==> src/rtl/key_event_ctrl.sv <==
// rtl/key_event_ctrl.sv - per-key sync, debounce and press/release/long/repeat events
// Auto-repeat pulses are built only when KEY_REPEAT_EN is defined.
module key_event_ctrl #(
  parameter int NUM_KEYS      = 4,
  parameter int DEB_CYCLES    = 60000,
  parameter int LONG_CYCLES   = 6000000,
  parameter int REPEAT_CYCLES = 1200000,
  parameter int CNT_W         = 24
) (
  input  logic                i_clk,
  input  logic                i_rst_n,
  input  logic [NUM_KEYS-1:0] i_keys,
  output logic [NUM_KEYS-1:0] o_level,
  output logic [NUM_KEYS-1:0] o_press,
  output logic [NUM_KEYS-1:0] o_release,
  output logic [NUM_KEYS-1:0] o_long,
  output logic [NUM_KEYS-1:0] o_repeat,
  output logic                o_any
);

  typedef enum logic [1:0] {
    ST_IDLE = 2'd0,
    ST_HELD = 2'd1,
    ST_LONG = 2'd2
  } state_t;

  localparam logic [CNT_W-1:0] DEB_LAST  = CNT_W'(DEB_CYCLES - 1);
  localparam logic [CNT_W-1:0] LONG_LAST = CNT_W'(LONG_CYCLES - 1);
`ifdef KEY_REPEAT_EN
  localparam logic [CNT_W-1:0] REP_LAST  = CNT_W'(REPEAT_CYCLES - 1);
`endif

  if (DEB_CYCLES < 2) begin : g_deb_range_err
    $error("DEB_CYCLES must be at least 2");
  end
  if (LONG_CYCLES <= DEB_CYCLES) begin : g_long_range_err
    $error("LONG_CYCLES must exceed DEB_CYCLES");
  end
  if (REPEAT_CYCLES < 2) begin : g_rep_range_err
    $error("REPEAT_CYCLES must be at least 2");
  end

  for (genvar k = 0; k < NUM_KEYS; k++) begin : g_key
    logic             sync_a, sync_b, level;
    logic             flip, rise, fall;
    logic [CNT_W-1:0] deb_cnt, hold_cnt, hold_cnt_nxt;
    state_t           state, state_nxt;
    logic             press_q, release_q, long_q;
    logic             press_nxt, release_nxt, long_nxt;

    // sync_b is still active-low, so equality with level means disagreement
    assign flip = (sync_b == level) && (deb_cnt == DEB_LAST);
    assign rise = flip & ~level;
    assign fall = flip & level;

    always_ff @(posedge i_clk or negedge i_rst_n) begin
      if (!i_rst_n) begin
        sync_a  <= 1'b1;
        sync_b  <= 1'b1;
        deb_cnt <= '0;
        level   <= 1'b0;
      end else begin
        sync_a <= i_keys[k];
        sync_b <= sync_a;
        if (sync_b != level) begin
          deb_cnt <= '0;
        end else if (flip) begin
          deb_cnt <= '0;
          level   <= ~level;
        end else begin
          deb_cnt <= deb_cnt + 1'b1;
        end
      end
    end

`ifdef KEY_REPEAT_EN
    logic repeat_q, repeat_nxt;
`endif

    always_comb begin
      state_nxt    = state;
      hold_cnt_nxt = hold_cnt;
      press_nxt    = 1'b0;
      release_nxt  = 1'b0;
      long_nxt     = 1'b0;
`ifdef KEY_REPEAT_EN
      repeat_nxt   = 1'b0;
`endif
      case (state)
        ST_IDLE: begin
          if (rise) begin
            state_nxt    = ST_HELD;
            hold_cnt_nxt = '0;
            press_nxt    = 1'b1;
          end
        end
        ST_HELD: begin
          if (fall) begin
            state_nxt    = ST_IDLE;
            hold_cnt_nxt = '0;
            release_nxt  = 1'b1;
          end else if (hold_cnt == LONG_LAST) begin
            state_nxt    = ST_LONG;
            hold_cnt_nxt = '0;
            long_nxt     = 1'b1;
          end else begin
            hold_cnt_nxt = hold_cnt + 1'b1;
          end
        end
        ST_LONG: begin
          // a release wins over a repeat falling due on the same cycle
          if (fall) begin
            state_nxt    = ST_IDLE;
            hold_cnt_nxt = '0;
            release_nxt  = 1'b1;
          end
`ifdef KEY_REPEAT_EN
          else if (hold_cnt == REP_LAST) begin
            hold_cnt_nxt = '0;
            repeat_nxt   = 1'b1;
          end else begin
            hold_cnt_nxt = hold_cnt + 1'b1;
          end
`endif
        end
        default: begin
          state_nxt    = ST_IDLE;
          hold_cnt_nxt = '0;
        end
      endcase
    end

    always_ff @(posedge i_clk or negedge i_rst_n) begin
      if (!i_rst_n) begin
        state     <= ST_IDLE;
        hold_cnt  <= '0;
        press_q   <= 1'b0;
        release_q <= 1'b0;
        long_q    <= 1'b0;
`ifdef KEY_REPEAT_EN
        repeat_q  <= 1'b0;
`endif
      end else begin
        state     <= state_nxt;
        hold_cnt  <= hold_cnt_nxt;
        press_q   <= press_nxt;
        release_q <= release_nxt;
        long_q    <= long_nxt;
`ifdef KEY_REPEAT_EN
        repeat_q  <= repeat_nxt;
`endif
      end
    end

    assign o_level[k]   = level;
    assign o_press[k]   = press_q;
    assign o_release[k] = release_q;
    assign o_long[k]    = long_q;
`ifdef KEY_REPEAT_EN
    assign o_repeat[k]  = repeat_q;
`endif
  end

`ifndef KEY_REPEAT_EN
  assign o_repeat = '0;
`endif

  assign o_any = |o_level;

endmodule

==> config.mk <==
export PLATFORM = asap7
export DESIGN_NAME = key_event_ctrl
export DESIGN_NICKNAME = d
export VERILOG_FILES = /design/src/rtl/key_event_ctrl.sv
export SDC_FILE = /design/constraint.sdc
export NUM_CORES = 1
export LEC_CHECK = 0
export BUFFER_PORTS_ARGS = -buffer_cell BUFx4_ASAP7_75t_R
export CORE_ASPECT_RATIO = 0.9
export CORE_MARGIN = 1
export CORE_UTILIZATION = 45
export CORNER = BC
export CTS_CLUSTER_SIZE = 30
export DETAILED_ROUTE_END_ITERATION = 7
export GPL_ROUTABILITY_DRIVEN = 0
export GPL_TIMING_DRIVEN = 0
export HOLD_SLACK_MARGIN = 8.0
export PLACE_DENSITY_LB_ADDON = 0.08
export SETUP_SLACK_MARGIN = 10.0
export SYNTH_ARGS = -nofsm -noshare
export SYNTH_HDL_FRONTEND = slang
export SYNTH_SLANG_ARGS = --single-unit
==> constraint.sdc <==
# times in ps, capacitances in fF
create_clock -name i_clk -period 410 [get_ports i_clk]
set_input_delay 41 -clock i_clk [delete_from_list [all_inputs] [get_ports i_clk]]
set_output_delay 41 -clock i_clk [all_outputs]
set_load 10 [all_outputs]
# Word level (Yosys, flattened, before mapping)

Cells that the tools add are included.

Output and inout bits: 21
Flip-flop bits (word level): 224
Input port bits: 6
Logic and storage cells: 197

Reduce and logical (&&, ||, !) cells: 25
Muxes and demuxes: 76
Eq/ne operators: 36
Bitwise logic cells: 16
$add $sub $neg: 8

Operators with widths:

| cell                    | count |
|---|---|
| $mux W24                | 24 |
| $pmux W24 S3            | 4 |
| $add A24 B1 Y24 const B | 8 |
| $eq A24 B16 Y1 const B  | 4 |
| $eq A24 B23 Y1 const B  | 4 |
| $mux W2                 | 16 |
| $mux W1                 | 28 |
| $pmux W2 S3             | 4 |
| $ne A2 B2 Y1 const B    | 8 |
| $reduce_and A2 Y1       | 8 |
| $ne A3 B3 Y1 const B    | 4 |
| $reduce_and A3 Y1       | 4 |
| $and A1 B1 Y1           | 8 |
| $eq A2 B1 Y1 const B    | 4 |
| $eq A2 B2 Y1 const B    | 4 |
| $logic_not A2 Y1        | 4 |
| $not A1 Y1              | 8 |
| $reduce_or A2 Y1        | 4 |
| $eq A1 B1 Y1            | 4 |
| $logic_and A1 B1 Y1     | 4 |
| $ne A1 B1 Y1            | 4 |
| $reduce_or A4 Y1        | 1 |

# Depth between registers and ports, before layout

Gate-level depths: netlist (run 1).

Depth after elaboration: 5
Depth in mapped cells: 9
Depth with buffers taken out: 6

# Worst setup path before layout (run 1)

Ideal clock, no wire load.

Kind: reg-to-reg
From: register g_key[1].deb_cnt[1]
To: register g_key[1].deb_cnt[23]
Period minus slack after synthesis: 286.8 ps
Setup slack: 123.2 ps
Stages on the path, launching flop included: 10
Data required time: 395.4 ps
Buffers on the path: 3
Setup time: 14.6 ps
Data arrival time: 272.3 ps
Path through: DFFASRHQNx1 OR5x1 BUFx3 OR4x1 BUFx6f OR5x1 BUFx6f OR5x1 XOR2x2 AND2x4

Longest elaborated chain between the ends: 4
Elaborated cells between the ends (all ways): 5
Those cells by class: add/sub: 1; eq/ne: 1; mux: 2; reduce/logical: 1

Ends and longest elaborated chain:

| what                                                    | line | text |
|---|---|---|
| start: declaration                                      | 46   | `logic [CNT_W-1:0] deb_cnt, hold_cnt, hold_cnt_nxt;` |
| start signal: assignment                                | 71   | `deb_cnt <= deb_cnt + 1'b1;` |
| branches (longest 2 deep; another with $add A24 B1 Y24) | n/a  |  |
| $mux W24 *                                              | 67   | `end else if (flip) begin` |
| $mux W24 *                                              | 65   | `if (sync_b != level) begin` |

Every way passes the cells marked *.
A chain may end at the register's enable or synchronous reset.

# Worst setup path after layout (run 1)

From: register g_key[0].deb_cnt[0]
To: register g_key[0].deb_cnt[23]

Longest elaborated chain between the ends: 4
Elaborated cells between the ends (all ways): 5
Those cells by class: add/sub: 1; eq/ne: 1; mux: 2; reduce/logical: 1

Ends and longest elaborated chain:

| what                                                    | line |
|---|---|
| start: declaration                                      | 46 |
| start signal: assignment                                | 71 |
| branches (longest 2 deep; another with $add A24 B1 Y24) | n/a |
| $mux W24 *                                              | 67 |
| $mux W24 *                                              | 65 |

Marks and branches as above.

==> metrics.yaml, run 1 <==
hold_viol: 0
grt_usage_pct: 8.13
synth_top_area_share_pct: 47.2
tritoncts: "built"
m4_usage_pct: 1.47
top_level_ports: 27
m2_usage_pct: 20.7
ant_nets: 0
drtPass1Iterations: 3
grt_max_degree: 83
via_count: 12300
cp-end-kind: "flip-flop"
io_buffers: 22
ys.flop_type: "DFFASRHQNx1"
initial_core_util_pct: 45.9
criticalPathCategory: "reg -> reg"
ctsRootBufferMaster: "BUFx4"
fp.dieArea_um2: 483
worst_ep_arrival_time_ps: 360
syn_to_final_growth_pct: 14.6
rows: 69
clock_latency_ps: 74
worst_pin_slew_ps: 211
total_leakage_power_nw: 98.7
syn_area_per_cell_um2: 0.145
cts_setup_buffers: 0
die_w_um: 23.1
drc: 0
layout-drive-gt1-share_pct: 22.3
yosys-top-cells-count: "DFFASRHQNx1, INVx1, AND3x1"
clk_pin_slew_ps: 13
dp_cells: 1631
setup_viol: 0
synthArstFlopShare_pct: 100
ys_warn_count: 1
synth_area_um2: 180
grt_overflow_total: 0
final_cell_area_um2: 206
ys_ff_latch: 224
grt_pass1_vias: 11200
synthTopCellsByArea: "DFFASRHQNx1, AND3x1, NAND2x1, OR3x1, OR4x1"
hold_path.class: "in -> async"
timing.final.crit_share_pct: 72.9
setup_tns_ps: 0
fmax_mhz: 3350
core_um2: 391
placed_cell_area_um2: 197
finalClockSkew_ps: 5.12
die_h_um: 21.0
cts_buffers: 27
final_cells: 1700
rsz0062_at_grt: "false"
clockBufferDepth: 3
grt_use_m3_pct: 16.2
outcome: "finished clean"
clock-sinks: 224
relSlewSlack_pct: 34.2
required_ps: 471
ys_seq_area_share_pct: 47.2
synthCells: 1243
power_density_nw_per_um2: 6410
h-tree-depth: 1
num-nets-final: 1549
diodes: 0
ir_worst_vdd_mv: 3.06
final.min_clock_period_ps: 299
drt_iter0_markers: 249
p_total_mw: 1.32
synth_top_cell_by_area: "DFFASRHQNx1"
synth.most_common_cell: "DFFASRHQNx1"
dp_hpwl_mm: 2.24
worstPathMaxFanout: 9
wire_per_inst_um: 1.91
slew_violations: 0
top_usage_layer: "M2"
viasPerCell: 7.21
cp-start-kind: "flip-flop"
drt-total-wl_mm: 3.25
synthDistinctLibCells: 39
final_util_pct: 52.6
grt_pass1_wl_mm: 5.35
drv_cap: 0
==> layout make-up <==
class | instances | area, um2
fill | 2136 | 185
tie | 228 | 9.97
timing repair buffer | 45 | 4.43
tap | 138 | 4.02
inverter | 137 | 5.99
multi-input combinational | 813 | 83.6
sequential | 224 | 84.9
clock buffer | 48 | 7.84
buffer | 67 | 5.16
==> routing by layer <==
metal,vias to the layer above,wire [um]
M1,4725,-
M2,7039,1420
M3,430,1560
M4,57,189
M5,2,67
M6,0,3
M7,-,0
==> sequential cells by signal, indices dropped and copies added, names as in the netlist <==
name	count
g_key.hold_cnt	96
g_key.sync_b	4
g_key.press_q	4
g_key.state	8
g_key.release_q	4
g_key.level	4
g_key.deb_cnt	96
g_key.long_q	4
g_key.sync_a	4
==> placed cells by master (no fill, tap or decap), types with 3 or more instances in the layout <==
cell type / instances
XNOR2x2: 14
AO22x1: 6
OA211x2: 26
BUFx8: 37
BUFx3: 6
AO21x1: 46
AOI21x1: 14
NOR2x1: 47
OR2x2: 55
OAI21x1: 40
AND3x1: 116
INVx1: 137
NOR3x1: 13
AND5x1: 10
NAND2x1: 91
OA21x2: 11
OR4x1: 62
AOI211x1: 4
AND2x2: 50
OR5x1: 36
AO221x1: 10
TIELOx1: 4
BUFx12: 3
AO31x2: 8
AND4x1: 22
AO32x1: 13
XOR2x2: 21
NAND3x1: 3
TIEHIx1: 224
BUFx4: 24
OR3x1: 83
AOI22x1: 4
BUFx2: 84
DFFASRHQNx1: 224
==> through the flow <==
step | worst slack [ps] | hold slack, ps
3_5_place_dp | 113 | 31.4
5_1_grt | 105 | 12.5
2_1_floorplan | 123 | 15.2
3_3_place_gp | 114 | 30.9
6_report | 111 | 13.3
4_1_cts | 112 | 9.91
==> power breakdown <==
group	total, mW	leakage [nW]	switching, mW	internal, mW
Sequential	0.469	22.5	0.00594	0.463
Clock	0.783	6.76	0.296	0.487
Combinational	0.0692	69.5	0.0504	0.0187
Total	1.32	98.7	0.352	0.968
==> kinds of logic after synthesis <==
| family | share of synthesized area [%] |
|---|---|
| AND/OR/NAND/NOR | 30.9 |
| flip-flops | 47.2 |
| buffers and inverters | 6.21 |
| AO/OA/AOI/OAI | 12.5 |
| XOR/XNOR | 3.12 |
| other | 0.0487 |
==> final timing paths <==
| kind | start | depth (start not counted) | slack [ps] | end |
|---|---|---|---|---|
| setup / recovery | g_key[0].deb_cnt[0] | 7 | 111 | g_key[0].deb_cnt[23] |
| setup reg to reg | g_key[0].deb_cnt[0] | 7 | 111 | g_key[0].deb_cnt[23] |
| min in group i_clk | i_keys[1] | 5 | 18 | g_key[1].sync_a |
| hold / removal | i_rst_n | 5 | 13 | g_key[0].release_q |
| hold reg to reg | g_key[0].sync_a | 1 | 32 | g_key[0].sync_b |
| max in group asynchronous | i_rst_n | 6 | 262 | g_key[1].sync_b |
==> worst max-delay path, stage by stage, from the launching register on <==
cell and delay [ps]:
DFFASRHQNx1 56, OR5x1 52, OR5x1 35, BUFx2 23, OR4x1 42, OR4x1 34, XOR2x2 26, AND2x2 14
==> repair_timing <==
item	4_1_cts	5_1_grt
hold buffers	21	0
hold endpoints to repair	68	0
resized for setup	0	0
(Power assumes the default switching activity.)
==> run 2: changes to the inputs <==
==> constraint.sdc (replaced) <==
# times in ps, capacitances in fF
create_clock -name i_clk -period 240 [get_ports i_clk]
set_input_delay 24 -clock i_clk [delete_from_list [all_inputs] [get_ports i_clk]]
set_output_delay 24 -clock i_clk [all_outputs]
set_load 10 [all_outputs]
==> run 2 against run 1 <==
  * The flow now finishes with violations (negative setup slack)
  * Via count is 6.3% higher
  * Worst setup slack worse by 130 ps
  * Global-route usage is 0.66 points higher
  * Clock skew up 2.0 ps
  * Critical path type unchanged
==> metrics.yaml, run 2 (synthesis gave the netlist of run 1 again) <==
drv_cap: 0
cp-end-kind: "flip-flop"
power_density_nw_per_um2: 9520
grt_max_degree: 89
drt_iter0_markers: 294
worstPathMaxFanout: 7
final_cell_area_um2: 225
top_level_ports: 27
ant_nets: 0
placed_cell_area_um2: 198
r2r_cells: 10
final.min_clock_period_ps: 261
clockBufferDepth: 3
worstReg2RegStart: "g_key[1].deb_cnt[4]"
setup_viol: 94
wire_per_inst_um: 1.88
timing.rr.end: "g_key[1].deb_cnt[19]"
wl_m3_mm: 1.73
num-nets-final: 1718
cp-start-kind: "flip-flop"
rsz0062_at_grt: "true"
fin_ws_ps: -20.9
die_w_um: 23.1
final_util_pct: 57.4
syn_to_final_growth_pct: 25.1
final_cells: 1868
outcome: "finished, violations left"
via_count: 13000
viasPerCell: 6.97
grt_pass1_vias: 12000
initial_core_util_pct: 45.9
cts_buffers: 27
failed_checks: "negative setup slack"
criticalPathCategory: "reg -> reg"
route.m4.wl_um: 218
total_leakage_power_nw: 133
clock-sinks: 224
diodes: 0
fillerInstances: 2137
finalClockSkew_ps: 7.09
fp.dieArea_um2: 483
largestRegisters: "g_key.deb_cnt: 96 flops, g_key.hold_cnt: 96 flops, g_key.state: 8 flops"
die_h_um: 21.0
drtPass1Iterations: 4
hold_viol: 0
endpoint: "g_key[1].deb_cnt[19]"
hold_ws_ps: 15.8
layout-drive-gt1-share_pct: 31.7
drc: 0
grt_usage_pct: 8.79
drt-m2-wl_mm: 1.48
hold_path.class: "in -> async"
drt-total-wl_mm: 3.52
worstSetupStartpoint: "g_key[1].deb_cnt[4]"
io_buffers: 22
ir_worst_vdd_mv: 4.95
rrSetupSlack_ps: -21
tritoncts: "built"
mostFrequentLayoutCells: "DFFASRHQNx1, TIEHIx1, INVx1"
clk_pin_slew_ps: 13
grt_pass1_wl_mm: 5.76
h-tree-depth: 1
clock_latency_ps: 77
required_ps: 302
worst_ep_arrival_time_ps: 323
relSlewSlack_pct: 26.0
grt_overflow_total: 0
timing.final.crit_share_pct: 109
rows: 69
fmax_mhz: 3830
ctsRootBufferMaster: "BUFx4"
slew_violations: 0
dp_hpwl_mm: 2.24
dp_cells: 1631
core_um2: 391
worst_pin_slew_ps: 237
-- run 2: cell types whose count changed in the layout (fill, tap and decap cells not counted), sizes merged --
| cell | previous run | this run |
|---|---|---|
| AND2 | 51 | 52 |
| BUF | 160 | 323 |
| INV | 137 | 141 |
-- run 2: metrics by stage --
step | total power [mW] | TNS, ps | worst slack, ps
after global routing | 2.22 | -1384 | -24.9
after detailed placement | 0.929 | -2198 | -48.2
final | 2.14 | -745 | -20.9
after floorplan | 0.888 | -662 | -32.9
after global placement | 0.924 | -2228 | -47.2
after CTS | 2.16 | -799 | -20.5
-- run 2: area by class of cell --
class	count	area (um2)	area share, %
Buffer	67	6.90	3.07
Clock buffer	43	6.55	2.91
Clock inverter	4	0.306	0.136
Inverter	137	5.99	2.67
Multi-Input combinational cell	814	85.1	37.9
Sequential cell	224	84.9	37.8
Tap cell	138	4.02	1.79
Tie cell	228	9.97	4.44
Timing Repair Buffer	213	21.0	9.36
-- run 2: repair_timing --
item                       in CTS  in global routing
hold buffers                   29                  0
pin swaps                      87                 62
gates cloned                   10                  1
setup endpoints to repair     142                152
gates resized for setup        86                 19
hold endpoints to repair      144                  0
setup buffers                 117                 35
-- run 2: metal layers --
layer	track usage [%]	share of wire (%)	vias to the layer above
M5	1.61	2.5	2
M2	22.2	42	7411
M1	-	-	5059
M3	17.6	49	491
M6	0	0	0
M7	0	0	-
M4	1.54	6.2	62
-- run 2: critical path, stage by stage, from the launching register on --
cell and delay, ps:
DFFASRHQNx1 43, OR5x1 34, BUFx3 15, OR4x1 25, BUFx6f 14, OR5x1 28, BUFx6f 15, BUFx6f 13
OR4x1 27, NAND2x1 9, OA211x2 21
-- run 2: worst min path at each step --
stage	cells past startpoint	startpoint	slack (ps)	end
6_report	6	i_rst_n	16	g_key[0].hold_cnt[8]
5_1_grt	6	i_rst_n	15	g_key[0].deb_cnt[8]
4_1_cts	6	i_rst_n	17	g_key[0].hold_cnt[8]
3_5_place_dp	1	i_keys[2]	30	g_key[2].sync_a
3_3_place_gp	1	i_keys[2]	30	g_key[2].sync_a
2_1_floorplan	0	i_rst_n	-2	g_key[0].sync_a
-- run 2: report_power, final --
group	total [mW]	switching, mW	internal, mW
Sequential	0.795	0.00473	0.790
Clock	1.21	0.514	0.691
Combinational	0.139	0.0951	0.0440
Total	2.14	0.614	1.52
==> run 3: changes to the inputs <==
--- a/config.mk
+++ b/config.mk
@@ -6,9 +6,9 @@
 export NUM_CORES = 1
 export LEC_CHECK = 0
 export BUFFER_PORTS_ARGS = -buffer_cell BUFx4_ASAP7_75t_R
-export CORE_ASPECT_RATIO = 0.9
+export CORE_ASPECT_RATIO = 1.25
 export CORE_MARGIN = 1
-export CORE_UTILIZATION = 45
+export CORE_UTILIZATION = 44
 export CORNER = BC
 export CTS_CLUSTER_SIZE = 30
 export DETAILED_ROUTE_END_ITERATION = 7
==> run 3 against run 2 <==
  * The run still ends with negative setup slack unresolved
  * Combinational power is essentially flat
  * Sequential share of layout area rose by 0.091 points
  * Non-clock buffer count decreased by 5
  * Clock skew hardly changed
  * Via count increased by 0.40%
  * Final cell count fell by 0.21%
  * Cell area is 0.24% lower
  * Sequential power barely moved
  * Critical path depth down 1
==> metrics.yaml, run 3 (synthesis gave the netlist of run 1 again) <==
cp-end-kind: "flip-flop"
whs_endpoint: "g_key[0].sync_a"
cp-start-kind: "flip-flop"
diodes: 0
multi_input_area_um2: 85.4
dp_worst_setup_slack_ps: -48.9
top_level_ports: 27
required_ps: 288
swShare_pct: 29.7
ir_worst_vdd_mv: 5.15
dp_hpwl_mm: 2.31
r2r_cells: 9
largestRegisters: "g_key.deb_cnt: 96 flops, g_key.hold_cnt: 96 flops, g_key.state: 8 flops"
drc: 0
setup_viol: 116
drv_cap: 0
worst_path_most_repeated_cell: "OR5x1"
mostFrequentLayoutCells: "DFFASRHQNx1, TIEHIx1, INVx1"
worstPathMaxFanout: 4
num-nets-final: 1700
clk_pin_slew_ps: 13
rsz0062_at_grt: "true"
comb_power_share_pct: 7.0
finalClockSkew_ps: 7.06
die_w_um: 20.1
cp_top_family: "simple AND/OR/NAND/NOR gates"
fillerInstances: 2128
tritoncts: "built"
drt-total-wl_mm: 3.58
fp.dieArea_um2: 494
placed_cell_area_um2: 199
grt_max_degree: 71
hold_path.class: "in -> reg"
internal-power_mw: 1.40
path_buf_inv: 3
grt_usage_pct: 8.52
grt_pass1_wl_mm: 5.74
dp_cells: 1660
pwr-share-seq_pct: 40.0
total_leakage_power_nw: 133
final_cell_area_um2: 224
wire_per_inst_um: 1.92
clock-sinks: 224
die_h_um: 24.6
drt_iter0_markers: 355
syn_to_final_growth_pct: 24.8
drtPass1Iterations: 4
io_buffers: 22
final.min_clock_period_ps: 267
grt_pass1_vias: 11800
ctsRootBufferMaster: "BUFx8"
timing.final.crit_share_pct: 111
worst_ep_arrival_time_ps: 315
outcome: "finished, violations left"
path_cells: "OR5x1, BUFx3, OR4x1, BUFx6f, OR5x1, BUFx6f, OR5x1, XOR2x2, AND2x4"
via_count: 13100
failed_checks: "negative setup slack"
route.m4.wl_um: 183
worstReg2RegStart: "g_key[1].deb_cnt[1]"
regArea_um2: 84.9
clock_power_share_pct: 53.0
viasPerCell: 7.02
grt_overflow_total: 0
min_from: "i_keys[0]"
worst_pin_slew_ps: 161
fin_ws_ps: -26.7
relSlewSlack_pct: 49.7
min_path_cells: 5
clock_latency_ps: 64
h-tree-depth: 1
initial_core_util_pct: 44.5
hold_ws_ps: 12.5
final_cells: 1864
cts_buffers: 14
criticalPathCategory: "reg -> reg"
layout-drive-gt1-share_pct: 30.4
timing.rr.end: "g_key[1].deb_cnt[23]"
clockBufferDepth: 3
slew_violations: 0
switchingPower_mw: 0.589
power_density_nw_per_um2: 8860
rrSetupSlack_ps: -27
core_um2: 404
drt-m2-wl_mm: 1.43
hold_viol: 0
fmax_mhz: 3750
cpPeakStageDelay_ps: 50
slowest_stage: "DFFASRHQNx1"
wl_m3_mm: 1.93
ant_nets: 0
rows: 83
run 3: cell types whose count changed in the layout (fill, tap and decap cells not counted), sizes merged:
cell	change
BUF	-28
INV	-4
run 3: area by class of cell:
cell class / count / area share [%]
plain buffers: 67 / 3.02
clock buffers: 20 / 2.20
inverters: 137 / 2.67
multi-input cells: 814 / 38.1
flip-flops and latches: 224 / 37.9
well taps: 166 / 2.16
tie cells: 228 / 4.45
repair buffers: 208 / 9.58
run 3: layer usage:
| layer | global-route usage, % | part of all wire, % |
|---|---|---|
| M3 | 19.0 | 54 |
| M5 | 1.09 | 1.1 |
| M6 | 0 | 0 |
| M7 | 0 | 0 |
| M2 | 19.9 | 40 |
| M4 | 1.12 | 5.1 |
run 3: worst max-delay path by stage:
stage | start | slack, ps | depth (start not counted) | endpoint
2_1_floorplan | g_key[0].deb_cnt[0] | -33 | 7 | g_key[0].deb_cnt[23]
3_5_place_dp | g_key[0].deb_cnt[0] | -49 | 7 | g_key[0].deb_cnt[23]
6_report | g_key[1].deb_cnt[1] | -27 | 9 | g_key[1].deb_cnt[23]
5_1_grt | g_key[1].deb_cnt[1] | -32 | 9 | g_key[1].deb_cnt[23]
4_1_cts | g_key[1].deb_cnt[1] | -27 | 9 | g_key[1].deb_cnt[23]
3_3_place_gp | g_key[0].deb_cnt[0] | -50 | 7 | g_key[0].deb_cnt[23]
run 3: timing repair:
action,CTS,global route
resized for setup,84,36
setup buffers,108,51
setup endpoints to repair,143,162
gates cloned,8,4
hold buffers,20,0
pin swaps,88,72
endpoints found under the hold margin,102,0
run 3: power groups by stage:
stage               Clock [mW]  Combinational [mW]  Sequential [mW]
floorplan                    0              0.0705            0.818
global route              1.11               0.148            0.794
global placement             0               0.106            0.819
CTS                       1.07               0.132            0.796
finish                    1.05               0.139            0.795
detailed placement           0               0.113            0.819
run 3: worst reg2reg max path: stages (launching register included):
cell and delay (ps):
DFFASRHQNx1 50, OR5x1 31, BUFx3 15, OR4x1 25
BUFx6f 14, OR5x1 28, BUFx6f 15, OR5x1 33
XOR2x2 27, AND2x4 13
run 3: metrics by stage:
step | utilization, % | setup TNS, ps | total power, mW
floorplan | - | -662 | 0.888
global placement | 49.0 | -2673 | 0.925
detailed placement | 49.2 | -2423 | 0.932
CTS | 54.2 | -1146 | 2.00
global route | 55.5 | -1966 | 2.05
finish | 55.5 | -1193 | 1.99
